[src/rtl/serial_adder_ctrl_if.sv]
// Operand/result bus and full-adder cell hookup for the bit-serial adder controller.
interface serial_adder_ctrl_if #(
    parameter int unsigned WIDTH = 8
);
    logic             start;
    logic [WIDTH-1:0] a;
    logic [WIDTH-1:0] b;
    logic             cin;
    logic             fa_a;
    logic             fa_b;
    logic             fa_ci;
    logic             fa_s;
    logic             fa_co;
    logic             busy;
    logic             done;
    logic [WIDTH-1:0] sum;
    logic             cout;

    // Controller side
    modport slave (
        input  start, a, b, cin, fa_s, fa_co,
        output fa_a, fa_b, fa_ci, busy, done, sum, cout
    );

    // Operand source / full-adder cell / result consumer side
    modport master (
        output start, a, b, cin, fa_s, fa_co,
        input  fa_a, fa_b, fa_ci, busy, done, sum, cout
    );
endinterface

[src/rtl/serial_adder_ctrl.sv]
// Bit-serial adder controller: time-shares one external full adder over WIDTH cycles.
module serial_adder_ctrl #(
    parameter int unsigned WIDTH = 8
) (
    input  logic                clk,
    input  logic                rst,
    serial_adder_ctrl_if.slave  bus
);
    localparam int unsigned CNT_W = $clog2(WIDTH + 1);

    typedef enum logic [1:0] {
        IDLE = 2'd0,
        RUN  = 2'd1,
        DONE = 2'd2
    } state_t;

    state_t           state;
    state_t           state_nxt;
    logic [WIDTH-1:0] a_sr;
    logic [WIDTH-1:0] b_sr;
    logic             carry;
    logic [CNT_W-1:0] cnt;
    logic [WIDTH-1:0] sum_sr;
    logic [WIDTH-1:0] sum_shift;
    logic [WIDTH-1:0] sum_q;
    logic             cout_q;
    logic             busy_q;
    logic             done_q;
    logic             last_bit;

    assign last_bit = (cnt == CNT_W'(WIDTH - 1));

    // State register
    always_ff @(posedge clk) begin
        if (rst) begin
            state <= IDLE;
        end else begin
            state <= state_nxt;
        end
    end

    // Next-state logic
    always_comb begin
        state_nxt = state;
        case (state)
            IDLE:    if (bus.start) state_nxt = RUN;
            RUN:     if (last_bit)  state_nxt = DONE;
            DONE:    state_nxt = IDLE;
            default: state_nxt = IDLE;
        endcase
    end

    // Full-adder drive: register bits gated so the cell sees zeros outside RUN
    always_comb begin
        bus.fa_a  = 1'b0;
        bus.fa_b  = 1'b0;
        bus.fa_ci = 1'b0;
        if (state == RUN) begin
            bus.fa_a  = a_sr[0];
            bus.fa_b  = b_sr[0];
            bus.fa_ci = carry;
        end
    end

    // Sum shift register with the new sum bit entering at the MSB
    always_comb begin
        sum_shift            = sum_sr >> 1;
        sum_shift[WIDTH-1]   = bus.fa_s;
    end

    // Registered status flags, aligned with the state they describe
    always_ff @(posedge clk) begin
        if (rst) begin
            busy_q <= 1'b0;
            done_q <= 1'b0;
        end else begin
            busy_q <= (state_nxt == RUN);
            done_q <= (state_nxt == DONE);
        end
    end

    // Operand shifting, carry/counter tracking and result capture
    always_ff @(posedge clk) begin
        if (rst) begin
            a_sr   <= '0;
            b_sr   <= '0;
            carry  <= 1'b0;
            cnt    <= '0;
            sum_sr <= '0;
            sum_q  <= '0;
            cout_q <= 1'b0;
        end else begin
            case (state)
                IDLE: begin
                    if (bus.start) begin
                        a_sr   <= bus.a;
                        b_sr   <= bus.b;
                        carry  <= bus.cin;
                        cnt    <= '0;
                        sum_sr <= '0;
                    end
                end
                RUN: begin
                    a_sr   <= a_sr >> 1;
                    b_sr   <= b_sr >> 1;
                    sum_sr <= sum_shift;
                    carry  <= bus.fa_co;
                    cnt    <= cnt + CNT_W'(1);
                    if (last_bit) begin
                        sum_q  <= sum_shift;
                        cout_q <= bus.fa_co;
                    end
                end
                default: ;
            endcase
        end
    end

    assign bus.busy = busy_q;
    assign bus.done = done_q;
    assign bus.sum  = sum_q;
    assign bus.cout = cout_q;
endmodule

[src/flat_wrapper.sv]
// flat-port wrapper written by rule: the top's interface ports become plain ports
module serial_adder_ctrl_flat 
#(
    parameter int unsigned WIDTH = 8
)
  (clk, rst, bus_start, bus_a, bus_b, bus_cin, bus_fa_s, bus_fa_co, bus_fa_a, bus_fa_b, bus_fa_ci, bus_busy, bus_done, bus_sum, bus_cout);
  serial_adder_ctrl_if #(.WIDTH(WIDTH)) bus_i ();
  input  logic clk;
  input  logic rst;
  input wire logic [$bits(bus_i.start)-1:0] bus_start;
  input wire logic [$bits(bus_i.a)-1:0] bus_a;
  input wire logic [$bits(bus_i.b)-1:0] bus_b;
  input wire logic [$bits(bus_i.cin)-1:0] bus_cin;
  input wire logic [$bits(bus_i.fa_s)-1:0] bus_fa_s;
  input wire logic [$bits(bus_i.fa_co)-1:0] bus_fa_co;
  output wire logic [$bits(bus_i.fa_a)-1:0] bus_fa_a;
  output wire logic [$bits(bus_i.fa_b)-1:0] bus_fa_b;
  output wire logic [$bits(bus_i.fa_ci)-1:0] bus_fa_ci;
  output wire logic [$bits(bus_i.busy)-1:0] bus_busy;
  output wire logic [$bits(bus_i.done)-1:0] bus_done;
  output wire logic [$bits(bus_i.sum)-1:0] bus_sum;
  output wire logic [$bits(bus_i.cout)-1:0] bus_cout;
  assign bus_i.start = bus_start;
  assign bus_i.a = bus_a;
  assign bus_i.b = bus_b;
  assign bus_i.cin = bus_cin;
  assign bus_i.fa_s = bus_fa_s;
  assign bus_i.fa_co = bus_fa_co;
  assign bus_fa_a = bus_i.fa_a;
  assign bus_fa_b = bus_i.fa_b;
  assign bus_fa_ci = bus_i.fa_ci;
  assign bus_busy = bus_i.busy;
  assign bus_done = bus_i.done;
  assign bus_sum = bus_i.sum;
  assign bus_cout = bus_i.cout;
  serial_adder_ctrl #(.WIDTH(WIDTH)) u_core (.clk(clk), .rst(rst), .bus(bus_i));
endmodule
[config.mk]
export PLATFORM = ihp-sg13g2
export DESIGN_NAME = serial_adder_ctrl_flat
export DESIGN_NICKNAME = d
export VERILOG_FILES = /design/src/rtl/serial_adder_ctrl_if.sv /design/src/rtl/serial_adder_ctrl.sv /design/src/flat_wrapper.sv
export SDC_FILE = /design/constraint.sdc
export NUM_CORES = 1
export LEC_CHECK = 0
export BUFFER_PORTS_ARGS = -buffer_cell sg13g2_buf_2
export CORE_MARGIN = 20
export CORE_UTILIZATION = 56
export CTS_CLUSTER_DIAMETER = 150
export DETAILED_ROUTE_END_ITERATION = 6
export PLACE_DENSITY = 0.83
export SETUP_SLACK_MARGIN = 0.4
export SLEW_MARGIN = 20
export SYNTH_ARGS = -nofsm -noshare
export SYNTH_HDL_FRONTEND = slang
export SYNTH_SLANG_ARGS = --single-unit
[constraint.sdc]
create_clock -name clk -period 1.01 [get_ports clk]
set_input_delay 0.101 -clock clk [delete_from_list [all_inputs] [get_ports clk]]
set_output_delay 0.101 -clock clk [all_outputs]
set_load 0.01 [all_outputs]
[ihp-sg13g2_excerpts/config.mk]
# Excerpt of ihp-sg13g2/config.mk
# The design's config.mk overrides what is set with ?=.
export DONT_USE_CELLS += \
sg13g2_lgcp_1 \
sg13g2_sighold \
sg13g2_slgcp_1 \
sg13g2_dfrbp_2
export IO_PLACER_V ?= Metal2
export IO_PLACER_H ?= Metal3
export MIN_ROUTING_LAYER    ?= Metal2
export MAX_ROUTING_LAYER    ?= Metal5
[ihp-sg13g2_excerpts/tech.lef]
# Excerpt of ihp-sg13g2/lef/sg13g2_tech.lef
LAYER Metal2
  TYPE ROUTING ;
  DIRECTION VERTICAL ;
  PITCH 0.48 ;
  WIDTH 0.20 ;
END Metal2
LAYER Metal3
  TYPE ROUTING ;
  DIRECTION HORIZONTAL ;
  PITCH 0.42 ;
  WIDTH 0.20 ;
END Metal3
LAYER Metal4
  TYPE ROUTING ;
  DIRECTION VERTICAL ;
  PITCH 0.48 ;
  WIDTH 0.20 ;
END Metal4
LAYER Metal5
  TYPE ROUTING ;
  DIRECTION HORIZONTAL ;
  PITCH 0.42 ;
  WIDTH 0.20 ;
END Metal5
# Excerpt of ihp-sg13g2/lef/sg13g2_stdcell.lef
SITE CoreSite
  CLASS CORE ;
  SIZE 0.48 BY 3.78 ;
END CoreSite
[ihp-sg13g2_excerpts/setRC.tcl]
# Excerpt of ihp-sg13g2/setRC.tcl
# Resistance in kohm and capacitance in pF, per um of wire. Final timing uses extracted values instead.
set_layer_rc -layer Metal2 -resistance 2.53519E-03 -capacitance 1.69121E-04
set_layer_rc -layer Metal3 -resistance 1.54329E-03 -capacitance 1.82832E-04
set_layer_rc -layer Metal4 -resistance 6.31424E-04 -capacitance 1.66454E-04
set_layer_rc -layer Metal5 -resistance 6.84051E-04 -capacitance 8.57431E-05
set_wire_rc -signal -resistance 2.07259E-03 -capacitance 1.73072E-04
set_wire_rc -clock -resistance 2.48603E-03 -capacitance 1.44812E-04
[ihp-sg13g2_excerpts/cells.lib]
/* An excerpt, not the whole library; the values are those that the flow read. It holds, for a
   selection of cell families, the type with the most total area after synthesis (run 1). It also
   covers part of the worst setup path after synthesis (run 1). Some of that path's arcs have their
   delay table, with only the index points near the path's slews and loads. Of an arc's conditions,
   only those that set its delay on the path are kept. Everything else is left out. */
/* ihp-sg13g2/lib/sg13g2_stdcell_typ_1p20V_25C.lib */
library (sg13g2_stdcell_typ_1p20V_25C) {
  delay_model : table_lookup;
  capacitive_load_unit (1,pf);
  leakage_power_unit : "1pW";
  time_unit : "1ns";
  voltage_unit : "1V";
  nom_temperature : 25;
  nom_voltage : 1.2;
  operating_conditions (sg13g2_stdcell_typ_1p20V_25C) {
    process : 1;
    temperature : 25;
    voltage : 1.2;
  }
  lu_table_template (TIMING_DELAY_7x7ds1) {
    variable_1 : input_net_transition;
    variable_2 : total_output_net_capacitance;
  }
  cell (sg13g2_a21oi_1) {
    area : 9.072;
    cell_leakage_power : 114.477;
    pin (Y) {
      direction : "output";
      function : "!((A1*A2)+B1)";
      max_capacitance : 0.3;
    }
    pin (A1) {
      direction : "input";
      capacitance : 0.00301392;
    }
    pin (A2) {
      direction : "input";
      capacitance : 0.00304949;
    }
    pin (B1) {
      direction : "input";
      capacitance : 0.00287829;
    }
  }
  cell (sg13g2_buf_4) {
    area : 14.5152;
    pin (X) {
      direction : "output";
      function : "A";
      max_capacitance : 1.2;
      timing () {
        related_pin : "A";
        timing_sense : positive_unate;
        timing_type : combinational;
        cell_fall (TIMING_DELAY_7x7ds1) {
          index_1 ("0.0186, 0.0966, 0.174");
          index_2 ("0.001, 0.0936");
          values ( \
            "0.0624446, 0.126646", \
            "0.0998451, 0.165055", \
            "0.124525, 0.191821" \
          );
        }
      }
    }
    pin (A) {
      direction : "input";
      capacitance : 0.00370215;
    }
  }
  cell (sg13g2_buf_8) {
    area : 23.5872;
    pin (X) {
      direction : "output";
      function : "A";
      max_capacitance : 2.4;
      timing () {
        related_pin : "A";
        timing_sense : positive_unate;
        timing_type : combinational;
        cell_rise (TIMING_DELAY_7x7ds1) {
          index_1 ("0.0186, 0.0966, 0.174, 0.3294");
          index_2 ("0.001, 0.1872");
          values ( \
            "0.0558704, 0.128711", \
            "0.0936785, 0.167695", \
            "0.118276, 0.194256", \
            "0.153844, 0.234287" \
          );
        }
      }
    }
    pin (A) {
      direction : "input";
      capacitance : 0.00856578;
    }
  }
  cell (sg13g2_dfrbpq_1) {
    area : 48.9888;
    cell_leakage_power : 510.516;
    pin (Q) {
      direction : "output";
      function : "IQ";
      max_capacitance : 0.3;
      timing () {
        related_pin : "CLK";
        timing_sense : non_unate;
        timing_type : rising_edge;
        cell_fall (TIMING_DELAY_7x7ds1) {
          index_1 ("0.0186, 0.0966");
          index_2 ("0.001, 0.0234, 0.039");
          values ( \
            "0.154285, 0.209118, 0.243731", \
            "0.191894, 0.246853, 0.281603" \
          );
        }
      }
    }
    pin (CLK) {
      direction : "input";
      capacitance : 0.00276968;
    }
    pin (D) {
      direction : "input";
      capacitance : 0.00141962;
    }
    pin (RESET_B) {
      direction : "input";
      capacitance : 0.00508666;
    }
    ff (IQ,IQN) {
      clear : "RESET_B'";
      clocked_on : "CLK";
      next_state : "D";
    }
  }
  cell (sg13g2_inv_1) {
    area : 5.4432;
    cell_leakage_power : 63.0032;
    pin (Y) {
      direction : "output";
      function : "!(A)";
      max_capacitance : 0.3;
    }
    pin (A) {
      direction : "input";
      capacitance : 0.00286745;
    }
  }
  cell (sg13g2_mux2_1) {
    area : 18.144;
    cell_leakage_power : 246.339;
    pin (X) {
      direction : "output";
      function : "(!S*A0)+(S*A1)";
      max_capacitance : 0.3;
      timing () {
        related_pin : "S";
        timing_sense : negative_unate;
        timing_type : combinational;
        when : "(A0 * !A1)";
        cell_fall (TIMING_DELAY_7x7ds1) {
          index_1 ("0.0186, 0.0966, 0.174");
          index_2 ("0.001, 0.0234");
          values ( \
            "0.138607, 0.204684", \
            "0.171992, 0.237997", \
            "0.193266, 0.259153" \
          );
        }
      }
    }
    pin (A0) {
      direction : "input";
      capacitance : 0.00278055;
    }
    pin (A1) {
      direction : "input";
      capacitance : 0.00288461;
    }
    pin (S) {
      direction : "input";
      capacitance : 0.00505031;
    }
  }
  cell (sg13g2_nand2b_1) {
    area : 9.072;
    pin (Y) {
      direction : "output";
      function : "!(!A_N*B)";
      max_capacitance : 0.3;
      timing () {
        related_pin : "A_N";
        timing_sense : positive_unate;
        timing_type : combinational;
        cell_fall (TIMING_DELAY_7x7ds1) {
          index_1 ("0.0186, 0.0966");
          index_2 ("0.001, 0.0234");
          values ( \
            "0.0626503, 0.158686", \
            "0.0948581, 0.191487" \
          );
        }
      }
    }
    pin (A_N) {
      direction : "input";
      capacitance : 0.00224218;
    }
    pin (B) {
      direction : "input";
      capacitance : 0.00302537;
    }
  }
  cell (sg13g2_nor2b_1) {
    area : 9.072;
    cell_leakage_power : 130.258;
    pin (Y) {
      direction : "output";
      function : "!(A+!B_N)";
      max_capacitance : 0.3;
    }
    pin (A) {
      direction : "input";
      capacitance : 0.00292348;
    }
    pin (B_N) {
      direction : "input";
      capacitance : 0.00226593;
    }
  }
  cell (sg13g2_nor3_2) {
    area : 16.3296;
    pin (Y) {
      direction : "output";
      function : "!(A+B+C)";
      max_capacitance : 0.6;
      timing () {
        related_pin : "B";
        timing_sense : negative_unate;
        timing_type : combinational;
        cell_rise (TIMING_DELAY_7x7ds1) {
          index_1 ("0.0186, 0.0966, 0.174");
          index_2 ("0.001, 0.0468");
          values ( \
            "0.0646975, 0.269395", \
            "0.0892436, 0.298488", \
            "0.103805, 0.324675" \
          );
        }
      }
    }
    pin (A) {
      direction : "input";
      capacitance : 0.00575969;
    }
    pin (B) {
      direction : "input";
      capacitance : 0.0057518;
    }
    pin (C) {
      direction : "input";
      capacitance : 0.00557185;
    }
  }
}
; ---- The excerpt's cells in the synthesized netlist (run 1)
[synth_cell_usage]
columns = cell_type, n, area_um2
row1 = dfrbpq_1, 39, 1910.6
row2 = mux2_1, 24, 435.5
row3 = nor2b_1, 23, 208.7
row4 = a21oi_1, 22, 199.6
row5 = inv_1, 31, 168.7
row6 = buf_8, 2, 47.2
row7 = nand2b_1, 3, 27.2
row8 = nor3_2, 1, 16.3
row9 = buf_4, 1, 14.5
row10 = types not in the excerpt (12), 69, 618.7
row11 = total, 215, 3646.9

; ---- Worst setup path after synthesis (run 1), arc by arc
; OpenSTA, ideal clock, no wires.
[synth_launch]
kind = reg2reg
launch_clk_at_ns = 0.0000
[synth_arcs]
columns = cell_type, arc, edges, input_slew_ns, load_cap_pF, arc_delay_ns
row1 = dfrbpq_1, CLK -> Q, rise -> fall, 0.0000, 0.0229, 0.1990
row2 = nand2b_1, A_N -> Y, fall -> fall, 0.0774, 0.0036, 0.0979
row3 = buf_4, A -> X, fall -> fall, 0.0420, 0.0360, 0.0980
row4 = nor3_2, B -> Y, fall -> rise, 0.0424, 0.0087, 0.1069
row5 = buf_8, A -> X, rise -> rise, 0.1072, 0.0459, 0.1149
row6 = mux2_1, S -> X, rise -> fall, 0.0396, 0.0014, 0.1489
[synth_path_end]
arrival_time_ns = 0.7656
required_time_ns = 0.8882
path_slack_ns = 0.1226

==> results of run 1 <==
## registers in the layout (all words and copies together) (netlist names)
| name | count |
|---|---|
| u_core.a_sr | 8 |
| u_core.b_sr | 8 |
| u_core.bus.cout | 1 |
| u_core.bus.done | 1 |
| u_core.bus.sum | 8 |
| u_core.carry | 1 |
| u_core.cnt | 4 |
| u_core.state | 1 |
| u_core.sum_sr | 7 |
## synthesized netlist by cell type, drive strengths merged
| library cell | n | share of area [%] |
|---|---|---|
| a21oi | 22 | 5.5 |
| a221oi | 4 | 1.6 |
| buf | 15 | 4.4 |
| dfrbpq | 39 | 52 |
| inv | 31 | 4.6 |
| mux2 | 24 | 12 |
| nand2 | 12 | 2.4 |
| nand2b | 3 | 0.75 |
| nand3 | 17 | 4.2 |
| nand4 | 1 | 0.30 |
| nor2 | 5 | 1.0 |
| nor2b | 23 | 5.7 |
| nor3 | 3 | 0.95 |
| o21ai | 13 | 3.2 |
| or4 | 1 | 0.40 |
| tiehi | 1 | 0.20 |
| xor2 | 1 | 0.40 |
## report_power, final
part | switching (uW) | total [uW] | internal (uW)
Sequential | 21.7 | 2180 | 2160
Clock | 397 | 794 | 397
Combinational | 199 | 391 | 191
## layout make-up
class | instances | area (um^2)
Clock buffer | 15 | 174
Clock inverter | 1 | 5.44
Fill cell | 194 | 929
Inverter | 31 | 171
Multi-Input combinational cell | 129 | 1490
Sequential cell | 39 | 1920
Tie cell | 39 | 283
Timing Repair Buffer | 89 | 1090
## path summary, 6_finish.rpt
kind | start | cells past startpoint | to | slack [ns]
worst min-delay path | bus_a[7] | 3 | u_core.a_sr[7] | 0.06
worst max register to register | u_core.bus.done | 8 | u_core.sum_sr[7] | -0.06
worst max-delay path | u_core.bus.done | 8 | u_core.sum_sr[7] | -0.06
worst min register to register | u_core.a_sr[7] | 2 | u_core.a_sr[7] | 0.31
## metal layers
| layer | up-vias | track usage (%) | share of wire, % |
|---|---|---|---|
| Metal5 | - | 0 | 0.46 |
| Metal4 | 7 | 0.299 | 8.3 |
| Metal3 | 119 | 10.5 | 37 |
| Metal2 | 930 | 21.5 | 54 |
| Metal1 | 950 | - | - |
## timing repair
action / 4_1_cts / 5_1_grt
endpoints found under the setup margin: 53 / 53
pin swaps: 20 / 19
resized for setup: 41 / 20
setup buffers: 24 / 7
## placed cells by master, fill, tap and decap left out, types with 10 or more instances in the layout
cell      instances
inv_1            31
buf_1            36
o21ai_1          13
a21oi_1          12
nand3_1          17
tiehi            39
buf_2            39
nor2b_1          21
a21oi_2          10
mux2_1           24
buf_8            18
dfrbpq_1         34
nand2_1          11
## stage by stage
stage	hold WS, ns	utilization, %	worst slack (ns)	instance area, um^2
after detailed placement	0.286	71.0	0.0190	4300
final	0.0596	84.7	-0.0597	5130
after global placement	0.280	71.0	0.0870	4300
after CTS	0.0436	81.3	0.0297	4930
after floorplan	0.207	-	0.166	3940
after global routing	0.0573	84.7	-0.106	5130
## worst max-delay path: stages (launching register included)
cell and delay (ns):
dfrbpq_2 0.20, nand2b_2 0.11, buf_8 0.09, buf_1 0.08, buf_2 0.09, buf_8 0.08, buf_16 0.07, nand3_1 0.09
a21oi_1 0.12
## logic make-up (layout without fill, tap and decap cells)
kind of cell,count (synthesis),after routing,share of synthesized area (%)
AOI/OAI and AO/OA,39,39,10.3
xor gates and xnor gates,1,1,0.398
buffers and inverters,46,136,9.05
DFF,39,39,52.4
muxes,24,24,11.9
other,1,39,0.199
and+or+nand+nor,65,65,15.7
==> metrics, run 1 <==
CTS Sinks 39; Die X about 120 um; Die Y ~120 um; CP Capture Type flop; total grt overflow 0; CTS tree built; failing checks setup timing; # setup viols final 17; Leak 0.106 uW; CTS max path bufs 2; htree depth 3; fmax around 930 MHz; max-fanout violation count 0; Initial DRC Count about 180; fraction of layout cells with a size suffix above 1 27.4%; Initial Utilization approximately 60%; clk slew on worst S/H paths approximately 0.050 ns; clk root buf buf_4; routed wire length between 9000 and 10000 um; die footprint 14600 um^2; Ys Warns 1; placed cell count a little under 300; Worst Setup Start Kind flop; Skew-Pair Late Insertion Delay 0.24 ns; Buffers on Ports 35; RePlAce Congestion 0.473; Unique masters post-synth 21; drt drc 0; number of inserted diodes 0; global-route wire length before repair between 10000 and 15000 um; RSZ-0062 raised after global routing yes; site row count 20; slack of the critical path -0.0597 ns; Seq/Total Area, Yosys between 50 and 60%; Antenna Nets Post-Route 0; vias roughly 2000; CP arrival approximately 1.2 ns; pwr dens 656 nW/um^2; routed len/inst roughly 27 um; slew at the pin closest to its max-slew limit 0.207 ns; detailed placement HPWL around 4800 um; Vias/cell about 6; Metal2 wire length between 5000 and 6000 um; mean post-synth cell area 17.0 um^2; setup TNS -0.311 ns; CP Max Fanout 8; total I/O pin count 36; Final Max Slew Viols 0; worst vdd ir around 5.5 mV; Finished Layout Cells approximately 340; Metal4 wire len approximately 760 um; n_taps 0; Yosys reg bits 39; min cycle time layout ~1.1 ns; status finished with violations; number of global-route vias before repair 1873; Relative slew margins 91.7%; area delta synth->final 40.7%; Hold WC Path Type in2reg; final net count 360; Tot Pwr roughly 3400 uW; Syn Inst Count 215; Total GRT Usage 7.73%; Max-Cap Viols 0; CP required ~1.1 ns; period utilization 106%; Metal3 routed WL around 3400 um; router iterations before antenna repair 4; pin count of the biggest net entering global routing 9; Hold-fix buffers, CTS 0; Syn Std Cell Area 3650 um^2; Num CTS Buffers 9; clock skew 0.0113 ns; Final Hold Viols 0; antenna violations before repair 0; CORE AREA between 6000 and 7000 um^2; critical path class reg2reg
Note: power is estimated with default switching activity, not from simulation.
==> run 2, diff against run 1 <==
--- a/config.mk
+++ b/config.mk
@@ -6,11 +6,13 @@
 export NUM_CORES = 1
 export LEC_CHECK = 0
 export BUFFER_PORTS_ARGS = -buffer_cell sg13g2_buf_2
+export CORE_ASPECT_RATIO = 0.9
 export CORE_MARGIN = 20
-export CORE_UTILIZATION = 56
+export CORE_UTILIZATION = 26
 export CTS_CLUSTER_DIAMETER = 150
 export DETAILED_ROUTE_END_ITERATION = 6
-export PLACE_DENSITY = 0.83
+export PLACE_DENSITY = 0.45
+export RECOVER_POWER = 25
 export SETUP_SLACK_MARGIN = 0.4
 export SLEW_MARGIN = 20
 export SYNTH_ARGS = -nofsm -noshare
==> metrics, run 2 (synthesized netlist as in run 1, its figures left out) <==
most common cell after layout, fill and taps aside buf_1; Metal4 wire len 2 um (-99.7%); Max-Cap Viols 0 (unchanged); Initial Utilization 26.8% (-33 points); site row count 29 (+45%); RSZ-0062 raised after global routing yes; clock skew 0.00574 ns (-0.00556 ns); CP Capture Type output port; number of inserted diodes 0 (unchanged); CP Max Fanout 2 (-6); critical path class reg2out; Multi-input gate area 1470 um^2 (-1.7%); routed wire length 6550 um (-29%); routed len/inst 19.0 um (-29%); status finished with violations; detailed placement HPWL 4740 um (-0.67%); vias 1608 (-20%); pin count of the biggest net entering global routing 9 (unchanged); antenna violations before repair 0 (unchanged); total grt overflow 0 (unchanged); total I/O pin count 36 (unchanged); worst vdd ir 10.3 mV (+88%); slew at the pin closest to its max-slew limit 0.154 ns (-0.0530 ns); hold path start bus_fa_s; Hold WC Path Type in2reg; clk root buf buf_4; register area 1920 um^2 (unchanged); Worst Hold End u_core.sum_sr[7]; CP required 0.91 ns (-0.19 ns); number of global-route vias before repair 1733 (-7.5%); CP arrival 0.94 ns (-0.22 ns); n_taps 0 (unchanged); Metal2 wire length 3870 um (-23%); router iterations before antenna repair 3 (-1); pwr dens 638 nW/um^2 (-2.6%); fmax 956 MHz (+2.3%); R2R depth 6 (-2); setup TNS -0.0506 ns (+0.260 ns); max-fanout violation count 0 (unchanged); Num CTS Buffers 9 (unchanged); CORE AREA 13600 um^2 (+120%); global-route wire length before repair 10400 um (-14%); r2r setup slk 0.02 ns (+0.08 ns); CTS Sinks 39 (unchanged); period utilization 104% (-2.4 points); launching point of the worst reg2reg path u_core.bus.done; Vias/cell 4.67 (-20%); # setup viols final 3 (-14); Initial DRC Count 48 (-73%); min cycle time layout 1.05 ns (-0.0239 ns); die footprint 25100 um^2 (+72%); R2R Path End u_core.bus.sum[3]; area delta synth->final 43.9%; Die Y 152 um (+26%); RePlAce Congestion 0.459 (-3.0%); CTS max path bufs 2 (unchanged); Metal3 routed WL 2680 um (-21%); hold depth 3 (unchanged); slack of the critical path -0.0358 ns (+0.0239 ns); Hold-fix buffers, CTS 0 (unchanged); most frequent cells in the layout buf_1 (40), tiehi (39), dfrbpq_1 (34); htree depth 3 (unchanged); pre-CTS setup slack -0.0991 ns (-0.118 ns); drt drc 0 (unchanged); Layout fillers 883 (+360%); Final Max Slew Viols 0 (unchanged); Skew-Pair Late Insertion Delay 0.23 ns (about the same); CTS tree built; Buffers on Ports 35 (unchanged); Leak 0.552 uW (+420%); WHS 0.0464 ns (-0.0132 ns); Relative slew margins 93.8% (+2.1 points); Core Util, Final 38.5% (-46 points); Final Hold Viols 0 (unchanged); Die X 165 um (+37%); final net count 361 (+0.28%); failing checks setup timing; Worst Setup Start Kind flop; Total GRT Usage 3.66% (-4.1 points); clk slew on worst S/H paths 0.04 ns (about the same); fraction of layout cells with a size suffix above 1 25.0% (-2.4 points); Antenna Nets Post-Route 0 (unchanged)
[run 2: cell count changes in the layout (fill, tap and decap cells not counted), sizes merged]
cell  before  now
buf      104  105
[run 2: layer usage]
metal	GRT usage (%)	vias to the layer above	share of wire, %
Metal1	-	953	-
Metal3	5.81	2	41
Metal4	0	0	0.031
Metal5	0	-	0
Metal2	9.16	653	59
[run 2: worst max-delay path: stages, from the launching register on]
cell      delay [ns]
dfrbpq_2        0.19
nand2b_2        0.12
buf_8           0.09
buf_16          0.07
buf_16          0.07
buf_16          0.07
nor2_2          0.04
buf_2           0.08
[run 2: worst max-delay path by stage]
stage	startpoint	to	slack, ns	cells past startpoint
2_1_floorplan	u_core.bus.done	u_core.bus.cout	0.17	5
3_3_place_gp	u_core.bus.done	u_core.a_sr[1]	0.06	4
3_5_place_dp	u_core.bus.done	u_core.a_sr[7]	-0.1	7
4_1_cts	u_core.bus.done	bus_fa_b	-0.08	7
5_1_grt	u_core.bus.done	bus_fa_b	-0.11	7
6_report	u_core.bus.done	bus_fa_b	-0.04	7
[run 2: report_power, final]
part	total, uW	internal [uW]	switching (uW)
Combinational	393	226	167
Sequential	2170	2160	15.8
Clock	783	397	386
[run 2: repair_timing]
action                     CTS  global route
pin swaps                    2            13
setup buffers               16            11
setup endpoints to repair   53            53
gates resized for setup     23            40
[run 2: final cells by class]
type	instances	share of cell area [%]
flip-flops and latches	39	36.6
inverters	31	3.46
clock buffers	15	3.32
repair buffers	90	23.2
tie cells	39	5.39
clock inverters	1	0.104
multi-input cells	129	27.9
[run 2: metrics by stage]
| step | area (um^2) | total power (uW) | std cells |
|---|---|---|---|
| after floorplan | 3940 | 2370 | 253 |
| after detailed placement | 4410 | 2470 | 301 |
| after global routing | 5250 | 3490 | 344 |
| final | 5250 | 3350 | 344 |
| after CTS | 4860 | 3310 | 333 |
| after global placement | 4400 | 2470 | 300 |
